File: src/rtl/msk_aes128_ks_ctrl.sv
// msk_aes128_ks_ctrl: sequencer and masked key-state holder for the AES-128
// key schedule. Loads a masked key, launches one round at a time on the
// external masked round datapath, injects the masked RCON on the round's
// final cycle and streams round keys 0..10 over valid/ready.
// Shares are never combined here.
// Optional build macro MSK_KS_LAST_KEY_OUT_EN adds rk_last/rk_last_valid,
// which hold round key 10 as the decryption starting key.
module msk_aes128_ks_ctrl #(
  parameter int d       = 2,
  parameter int LATENCY = 6
) (
  input  logic               clk,
  input  logic               rst_n,
  input  logic               key_valid,
  output logic               key_ready,
  input  logic [128*d-1:0]   sh_key,
  output logic [128*d-1:0]   ks_key_to_round,
  input  logic [128*d-1:0]   ks_key_from_round,
  output logic [8*d-1:0]     ks_rcon,
  output logic               ks_busy,
  output logic [128*d-1:0]   rk,
  output logic [3:0]         rk_idx,
  output logic               rk_valid,
`ifdef MSK_KS_LAST_KEY_OUT_EN
  output logic [128*d-1:0]   rk_last,
  output logic               rk_last_valid,
`endif
  input  logic               rk_ready
);

  localparam int KW    = 128 * d;
  localparam int CNT_W = (LATENCY > 1) ? $clog2(LATENCY) : 1;
  localparam logic [CNT_W-1:0] CNT_LAST = CNT_W'(LATENCY - 1);

  typedef enum logic [1:0] {
    IDLE  = 2'd0,
    OUT   = 2'd1,
    ROUND = 2'd2
  } state_t;

  state_t           state_q, state_d;
  logic [KW-1:0]    key_q;
  logic [7:0]       rcon_q;
  logic [3:0]       idx_q;
  logic [CNT_W-1:0] cnt_q;
  logic             load_key;
  logic             launch;
  logic             capture;

  // GF(2^8) doubling used to step RCON from one round to the next
  function automatic logic [7:0] xtime(input logic [7:0] a);
    return {a[6:0], 1'b0} ^ (a[7] ? 8'h1B : 8'h00);
  endfunction

  // State register
  always_ff @(posedge clk or negedge rst_n) begin
    if (!rst_n) state_q <= IDLE;
    else        state_q <= state_d;
  end

  // Next state, handshake outputs and datapath strobes
  always_comb begin
    state_d   = state_q;
    key_ready = 1'b0;
    rk_valid  = 1'b0;
    ks_busy   = 1'b0;
    load_key  = 1'b0;
    launch    = 1'b0;
    capture   = 1'b0;
    case (state_q)
      IDLE: begin
        key_ready = 1'b1;
        if (key_valid) begin
          load_key = 1'b1;
          state_d  = OUT;
        end
      end
      OUT: begin
        rk_valid = 1'b1;
        if (rk_ready) begin
          if (idx_q == 4'd10) begin
            state_d = IDLE;
          end else begin
            launch  = 1'b1;
            state_d = ROUND;
          end
        end
      end
      ROUND: begin
        ks_busy = 1'b1;
        if (cnt_q == CNT_LAST) begin
          capture = 1'b1;
          state_d = OUT;
        end
      end
      default: state_d = IDLE;
    endcase
  end

  // Masked RCON: plain value on share 0 during the capture cycle only
  always_comb begin
    ks_rcon = '0;
    if (capture) begin
      for (int b = 0; b < 8; b++) begin
        ks_rcon[b*d] = rcon_q[b];
      end
    end
  end

  // Key state, round index, RCON and in-round cycle counter
  always_ff @(posedge clk or negedge rst_n) begin
    if (!rst_n) begin
      key_q  <= '0;
      idx_q  <= '0;
      rcon_q <= 8'h01;
      cnt_q  <= '0;
    end else begin
      if (load_key) begin
        key_q  <= sh_key;
        idx_q  <= 4'd0;
        rcon_q <= 8'h01;
      end else if (capture) begin
        key_q  <= ks_key_from_round;
        idx_q  <= idx_q + 4'd1;
        rcon_q <= xtime(rcon_q);
      end
      if (launch)       cnt_q <= '0;
      else if (ks_busy) cnt_q <= cnt_q + 1'b1;
    end
  end

  assign ks_key_to_round = key_q;
  assign rk              = key_q;
  assign rk_idx          = idx_q;

`ifdef MSK_KS_LAST_KEY_OUT_EN
  // Round key 10 retained until the next key load
  always_ff @(posedge clk or negedge rst_n) begin
    if (!rst_n) begin
      rk_last       <= '0;
      rk_last_valid <= 1'b0;
    end else if (load_key) begin
      rk_last_valid <= 1'b0;
    end else if (capture && (idx_q == 4'd9)) begin
      rk_last       <= ks_key_from_round;
      rk_last_valid <= 1'b1;
    end
  end
`endif

endmodule

File: config.mk
export PLATFORM = ihp-sg13g2
export DESIGN_NAME = msk_aes128_ks_ctrl
export DESIGN_NICKNAME = d
export VERILOG_FILES = /design/src/rtl/msk_aes128_ks_ctrl.sv
export SDC_FILE = /design/constraint.sdc
export NUM_CORES = 1
export LEC_CHECK = 0
export BUFFER_PORTS_ARGS = -buffer_cell sg13g2_buf_2
export CORE_AREA = 17 17 346 349
export DETAILED_ROUTE_END_ITERATION = 12
export DIE_AREA = 0 0 363 366
export PLACE_DENSITY = 0.57
export SLEW_MARGIN = 30
export SYNTH_ARGS = -nofsm -noshare
export SYNTH_HDL_FRONTEND = slang
export SYNTH_SLANG_ARGS = --single-unit
File: constraint.sdc
create_clock -name clk -period 1.17 [get_ports clk]
set_input_delay 0.1755 -clock clk [delete_from_list [all_inputs] [get_ports clk]]
set_output_delay 0.1755 -clock clk [all_outputs]
set_load 0.03 [all_outputs]
==> flow_summary.ini, run 1 <==
[outcome]
status = finished with violations
violations = negative setup slack

[final_layout]
layout-drive-gt1-share = 0.573
n_antenna_cell = 0
fin_util = 0.374
syn_to_final_growth_pct = 47.3
stdcell_area_mm2 = 0.0403
layout_common_cells = 1065 x buf_2, 511 x mux2_1, 271 x dfrbpq_1
layout_commonest_cell = buf_2
final_cell_count_no_fill = 2206
nets = 2717

[worst_hold_path]
hold_class = in2reg

[die]
die_h_um = 366
ios = 1051
tap_cells = 0
die_area_mm2 = 0.133
initial_utilization = 0.254
core-area_mm2 = 0.108
die_x_um = 363
num_rows = 87

[clocking]
ctsRootBufferMaster = buf_16
clock_latency_ps = 270
cts_tree = built
cts_sinks = 273
cts_buffers = 44
clockBufferDepth = 3
clk_pin_slew_worst_paths_ps = 30
h-tree-depth = 3

[placement]
io_buffers = 1042
dp_hpwl_um = 89800
place_ws_ps = -293
gp_congestion = 0.678
placed_area_mm2 = 0.0356
dp_cells = 2102

[routing]
drt_wl_total_um = 103000
drc = 0
route.vias.total = 12000
firstDrtPassIters = 4
viasPerCell = 5.44
drtIter0Drc = 571
ant_nets = 0
wl_per_cell_um = 46.7

[timing]
min_period_ps = 1280
fin_crit_sh = 1.10
max_slew_margin = 0.908
hold_viol = 0
setup_viol = 259
worst_pin_slew_ps = 231
maxSlewViolCount = 0
clock_skew_ps = 7.76
fanout_violations = 0
setup_ws_ps = -114
fmax_ghz = 0.779
rsz0062_at_grt = yes
whs_ps = 149
setup_tns_ps = -17230

[global_routing]
grt_antenna_before_repair = 0
grtUsagemetal4 = 0.00221
globalRouteOverflowTotal = 0
metal2_usage = 0.220
grt_usage = 0.0945
grt_pass1_vias = 13200
grt_max_degree = 9
grt_first_pass_wirelength_um = 133000
grtUsagemetal3 = 0.162
top_usage_layer = Metal2

[power_and_ir_drop]
clkPwrFrac = 0.151
leakagePower_nw = 4640
p_per_area_mw_per_mm2 = 1520
total_power_mw = 61.1
power_frac_comb = 0.486
internal_power_mw = 39.8
ir_drop_mv = 24.5
p_sw_mw = 21.4
seqPwrFrac = 0.363
p_sw_frac = 0.350

[synthesis]
yosys_warnings = 1
yosys.area.top_type_share = 0.488
ys_ff_latch = 273
netlist_instances = 1192
synth_comb_area_leader = multiplexers
synth-compound-area-share = 0.00537
synth_xor_area_frac = 0.00477
yosys.cell_types.count = 27
yosys.area_share.simple = 0.0138
synth_mux_area_frac = 0.339
ys_top_cells_by_area = dfrbpq_1 49%, mux2_1 34%, buf_1 7.0%
yosysSeqAreaShare = 0.488
syn_avg_cell_area_um2 = 23.0
synth_top_cell_by_area = dfrbpq_1
synth_area_mm2 = 0.0274

[setup_path]
critPathArrivalTime_ps = 1440
crit_required_ps = 1320
critPathBufInv = 6
slowest_stage = dfrbpq_1
cp_top_family = buffers and inverters
critPathMaxStageDelay_ps = 180
end_kind = flip-flop
critical_path.most_common_cell = buf_16
path_cells = nand3b_1 -> buf_1 -> or2_1 -> buf_2 -> nand2_2 -> buf_16 -> buf_16 -> buf_16 -> buf_16 -> mux2_1
crit_path_start_kind = flip-flop
crit_fanout = 8
path_class = reg2reg

[job]
cap_violations = 0
final timing paths:
kind | from | endpoint | slack [ps] | depth (start not counted)
setup / recovery | cnt_q[0] | ks_key_to_round[200] | -110 | 10
hold / removal | rk_ready | state_q[0] | 150 | 3
setup reg to reg | cnt_q[0] | ks_key_to_round[200] | -110 | 10
hold reg to reg | rcon_q[1] | rcon_q[1] | 310 | 2
max in group asynchronous | rst_n | ks_key_to_round[156] | 530 | 4
min in group asynchronous | rst_n | ks_key_to_round[254] | 310 | 3
worst min-delay path: stages:
cell	delay (ps)
buf_2	60
nand2b_1	70
nand2b_1	70
sequential cells by signal, summed over array words and instances (netlist names):
register / flops
ks_key_to_round: 256
rcon_q: 8
rk_idx: 4
cnt_q: 3
state_q: 2
timing repair:
action | CTS | global route
hold buffers | 0 | 0
pin swaps | 4 | 5
gates resized for setup | 112 | 79
setup endpoints to repair | 171 | 268
setup buffers | 36 | 25
cell families (layout without fill, tap and decap cells):
kind of cell    Yosys count  in the layout
xor+xnor                  9              9
simple gates             44             44
mux                     512            512
flops                   273            273
compound gates           15             15
buf+inv                 338           1345
other cells               1              8
synthesized netlist by cell type:
cell type	count
nor2_1	9
nor3_1	2
nor2_2	2
buf_4	5
buf_16	29
dfrbpq_1	273
mux2_1	512
nand2b_2	1
nand3_1	2
o21ai_1	4
buf_8	29
xnor2_1	7
xor2_1	2
nor4_1	1
and2_1	5
nand2_1	13
tielo	1
inv_1	9
nand3b_1	2
nor2b_1	1
a21oi_1	9
or2_1	1
nand2_2	1
nand2b_1	4
a221oi_1	2
buf_2	1
buf_1	265
cell type report:
type / count / area (um^2)
multi-input cells: 580 / 9980
repair buffers: 1285 / 14600
clock buffers: 50 / 2270
clock inverters: 1 / 5.44
flip-flops and latches: 273 / 13400
inverters: 9 / 58.1
tie cells: 8 / 58.1
fillers: 6622 / 67600
power by group through the flow:
| stage | logic, mW | clock network, mW | registers, mW |
|---|---|---|---|
| after floorplan | 15.6 | 0 | 24.8 |
| after global placement | 26.9 | 0 | 22.2 |
| after detailed placement | 26.9 | 0 | 22.2 |
| after CTS | 28.6 | 9.36 | 22.2 |
| after global routing | 30.8 | 9.69 | 22.7 |
| final | 29.7 | 9.24 | 22.2 |
routing by layer:
metal,up-vias,wire length (um)
Metal5,-,1
Metal4,2,1770
Metal3,148,47600
Metal2,5737,53500
Metal1,6123,-
Note: power is estimated with default switching activity, not from simulation.
==> inputs of run 2 (changes only) <==
HOLD_SLACK_MARGIN = 0.02   (was not set)
PLACE_DENSITY = 0.5   (was 0.57)
==> run 2 against run 1 <==
The flow still finishes with violations (negative setup slack). Clock-buffer cell count unchanged. Sequential power about the same. Cell area up 2.2%. Critical path type unchanged. Largest cell class unchanged. Largest power group unchanged.
==> flow_summary.ini, run 2 (synthesized netlist as in run 1, its figures left out) <==
[global_routing]
grt_pass1_vias = 13600
grt_max_degree = 9
grt_antenna_before_repair = 1
grt_usage = 0.0955
globalRouteOverflowTotal = 0
grt_first_pass_wirelength_um = 134000

[clocking]
clk_pin_slew_worst_paths_ps = 30
clock_latency_ps = 280
clockBufferDepth = 3
ctsRootBufferMaster = buf_16
cts_tree = built
cts_buffers = 44
h-tree-depth = 3
holdBufCountCts = 0
cts_sinks = 273

[power_and_ir_drop]
seqPwrFrac = 0.358
clkPwrFrac = 0.149
internal_power_mw = 40.7
total_power_mw = 62.2
p_sw_mw = 21.6
p_per_area_mw_per_mm2 = 1510
power_frac_comb = 0.493
p_sw_frac = 0.347
leakagePower_nw = 4610
ir_drop_mv = 12.6

[die]
tap_cells = 0
die_h_um = 366
die_x_um = 363
die_area_mm2 = 0.133
core-area_mm2 = 0.108
num_rows = 87
ios = 1051
initial_utilization = 0.254

[final_layout]
syn_to_final_growth_pct = 50.5
largest_register_ff_count = 256
nets = 2713
register_area_mm2 = 0.0134
layout_commonest_cell = buf_2
layout-drive-gt1-share = 0.586
multi_input_area_mm2 = 0.00998
final_cell_count_no_fill = 2203
layout_common_cells = 1064 x buf_2, 512 x mux2_1, 270 x dfrbpq_1
fillers = 6596

[outcome]
status = finished with violations
violations = negative setup slack

[routing]
drtIter0Drc = 552
firstDrtPassIters = 4
drt_wl_total_um = 103000
route.vias.total = 12100
drc = 0
viasPerCell = 5.47
ant_nets = 0
wl_per_cell_um = 46.9

[setup_path]
end_kind = flip-flop
critPathArrivalTime_ps = 1410
crit_path_start_kind = flip-flop
reg2reg_slack_ps = -90
crit_fanout = 8
path_class = reg2reg
crit_required_ps = 1330

[timing]
fmax_ghz = 0.794
whs_ps = 135
setup_ws_ps = -89.4
setup_viol = 236
fanout_violations = 0
rsz0062_at_grt = yes
clock_skew_ps = 7.85
maxSlewViolCount = 0
min_period_ps = 1260
worst_pin_slew_ps = 246
hold_viol = 0
max_slew_margin = 0.902
fin_crit_sh = 1.08

[placement]
gp_congestion = 0.679
io_buffers = 1042
dp_hpwl_um = 89700
place_ws_ps = -228
dp_cells = 2108

[worst_hold_path]
hold_class = in2reg

[job]
cap_violations = 0
-- run 2: changes by cell type in the layout (fill, tap and decap cells not counted) --
cell,before,now
inv_1,5,4
buf_8,54,63
inv_2,5,6
buf_2,1065,1064
buf_1,92,62
buf_4,12,10
antennanp,0,1
mux2_2,1,0
dfrbpq_1,271,270
dfrbpq_2,2,3
mux2_1,511,512
buf_16,112,132
-- run 2: worst max-delay path, cell delays in order (launching register included) --
cell and delay [ps]:
dfrbpq_2 190, nand3b_1 100, buf_1 90, or2_1 140, nand2_2 100, buf_16 120
buf_8 90, buf_16 80, buf_16 70, mux2_1 150
-- run 2: path summary, 6_finish.rpt --
check                          start              endpoint  depth (start not counted)
max                         cnt_q[2]  ks_key_to_round[201]                          9
min                         rk_ready            state_q[0]                          3
max reg2reg                 cnt_q[2]  ks_key_to_round[201]                          9
min reg2reg                rcon_q[1]             rcon_q[1]                          2
max in group asynchronous      rst_n  ks_key_to_round[100]                          6
min in group asynchronous      rst_n  ks_key_to_round[241]                          2
-- run 2: repair_timing --
action / in CTS / in global routing
cloned: 0 / 0
resized for setup: 191 / 54
setup endpoints to repair: 163 / 266
pin swaps: 9 / 6
setup buffers: 31 / 15
-- run 2: layout make-up --
type,instances,area share
repair buffers,1281,0.375
flip-flops and latches,273,0.325
multi-input cells,580,0.242
clock buffers,50,0.0550
inverters,9,0.00145
tie cells,8,0.00141
clock inverters,1,0.000132
diodes,1,0.000132
-- run 2: power groups by stage --
| stage | registers, mW | logic (mW) | clock network [mW] |
|---|---|---|---|
| after floorplan | 24.8 | 15.6 | 0 |
| after global placement | 22.3 | 26.9 | 0 |
| after detailed placement | 22.3 | 26.9 | 0 |
| after CTS | 22.3 | 29.8 | 9.34 |
| after global routing | 22.8 | 31.9 | 9.71 |
| final | 22.3 | 30.7 | 9.26 |
-- run 2: per-layer routing --
metal | global-route usage | wire length, um
Metal2 | 0.224 | 54000
Metal3 | 0.162 | 48000
Metal4 | 0.00150 | 1360
Metal5 | 0 | 0
-- run 2: per-stage QoR --
stage	cell area (um^2)	utilization	setup TNS, ps
3_3_place_gp	35600	0.330	-1680
5_1_grt	41200	0.382	-34490
4_1_cts	40400	0.374	-11040
3_5_place_dp	35600	0.330	-7870
6_report	41200	0.382	-7150
2_1_floorplan	27500	-	-6480
==> inputs of run 3 (changes only) <==
CORE_AREA = 18 18 337 340   (was 17 17 346 349)
DIE_AREA = 0 0 355 358   (was 0 0 363 366)
PLACE_DENSITY = 0.53   (was 0.5)
==> run 3 against run 2 <==
The run still ends with negative setup slack unresolved. Combinational power about the same. Sequential share of layout area about the same. Utilization up 2.5 points.
==> flow_summary.ini, run 3 (synthesized netlist as in run 1, its figures left out) <==
[outcome]
status = finished with violations
violations = negative setup slack

[placement]
place_ws_ps = -151
gp_congestion = 0.735
dp_hpwl_um = 91800
io_buffers = 1042

[final_layout]
layout_common_cells = 1062 x buf_2, 509 x mux2_1, 271 x dfrbpq_1
layout_commonest_cell = buf_2
n_antenna_cell = 0
largest_register_ff_count = 256
nets = 2717
layout-drive-gt1-share = 0.580
syn_to_final_growth_pct = 50.4

[die]
ios = 1051
num_rows = 84
initial_utilization = 0.271
tap_cells = 0
core-area_mm2 = 0.101
die_h_um = 358
die_x_um = 355
die_area_mm2 = 0.127

[global_routing]
grt_usage = 0.101
grt_max_degree = 9
metal2_usage = 0.210
globalRouteOverflowTotal = 0
top_usage_layer = Metal2
grtUsagemetal3 = 0.195
grt_antenna_before_repair = 2
grt_pass1_vias = 13700
grtUsagemetal4 = 0.00228
grt_first_pass_wirelength_um = 135000

[power_and_ir_drop]
leakagePower_nw = 4190
p_per_area_mw_per_mm2 = 1510
ir_drop_mv = 20.6

[clocking]
cts_buffers = 44
cts_tree = built
cts_sinks = 273
ctsRootBufferMaster = buf_16
holdBufCountCts = 0
clk_pin_slew_worst_paths_ps = 30
clockBufferDepth = 3
h-tree-depth = 3
clock_latency_ps = 280

[worst_hold_path]
hp-start = key_valid
hold_class = in2reg
hold_depth = 3

[routing]
drt_wl_total_um = 104000
viasPerCell = 5.50
ant_nets = 0
wl_per_cell_um = 47.3
firstDrtPassIters = 4
route.vias.total = 12100
drc = 0
drtIter0Drc = 486

[setup_path]
critPathMaxStageDelay_ps = 190
reg2regPathDepth = 8
crit_required_ps = 990
critPathArrivalTime_ps = 1080
cp_top_family = simple AND/OR/NAND/NOR gates
end_kind = output pin
reg2reg_slack_ps = -50
slowest_stage = dfrbpq_2
crit_path_start_kind = flip-flop
crit_start = state_q[0]
path_depth = 6
path_class = reg2out
critPathBufInv = 3
crit_fanout = 8
path_cells = nand2b_2 -> buf_8 -> nor2_2 -> buf_8 -> and2_2 -> buf_8
reg2reg_from = state_q[1]
critical_path.most_common_cell = buf_8

[timing]
hold_viol = 0
maxSlewViolCount = 0
fanout_violations = 0
min_period_ps = 1260
fmax_ghz = 0.794
worst_pin_slew_ps = 293
setup_tns_ps = -2000
setup_viol = 90
clock_skew_ps = 6.25
rsz0062_at_grt = yes
setup_ws_ps = -89.2
fin_crit_sh = 1.08
max_slew_margin = 0.883

[job]
cap_violations = 0
[run 3: through the flow]
step                      utilization  instance area (um^2)  total power, mW  hold WS [ps]  cells
final                           0.407                 41200             62.1           171   2206
after global routing            0.407                 41200             64.2           118   2206
after CTS                       0.391                 39600             60.4          91.5   2181
after detailed placement        0.351                 35500             49.3           291   2098
after global placement          0.351                 35500             49.3           289   2095
after floorplan                     -                 27500             40.4           257   1199
[run 3: routing by layer]
| metal | share of wire | wire (um) |
|---|---|---|
| Metal5 | 0.0012 | 129 |
| Metal4 | 0.026 | 2700 |
| Metal3 | 0.53 | 55400 |
| Metal2 | 0.44 | 46200 |
[run 3: area by class of cell]
cell class | instances | area (um^2)
clock inverters | 1 | 5.44
clock buffers | 50 | 2270
inverters | 9 | 58.1
multi-input cells | 580 | 9990
tie cells | 8 | 58.1
fillers | 6021 | 60000
repair buffers | 1285 | 15400
flip-flops and latches | 273 | 13400
[run 3: what timing repair did]
action / in CTS / in global routing
gates resized for setup: 137 / 101
pin swaps: 9 / 5
hold endpoints to repair: 0 / 0
setup buffers: 32 / 30
endpoints found under the setup margin: 235 / 259
[run 3: worst paths after layout]
path                                   endpoint
min in group asynchronous    ks_key_to_round[9]
min reg2reg                           rcon_q[1]
max in group asynchronous  ks_key_to_round[172]
max reg2reg                ks_key_to_round[239]
min                                   rcon_q[3]
max                                 ks_rcon[14]
[run 3: power by group]
part	internal (mW)	switching [mW]
Sequential	19.1	3.16
Combinational	15.2	15.5
Clock	6.21	2.97
Total	40.4	21.7
[run 3: worst min-delay path, cell delays in order]
cell and delay, ps:
buf_2 80, buf_1 90, a221oi_1 70
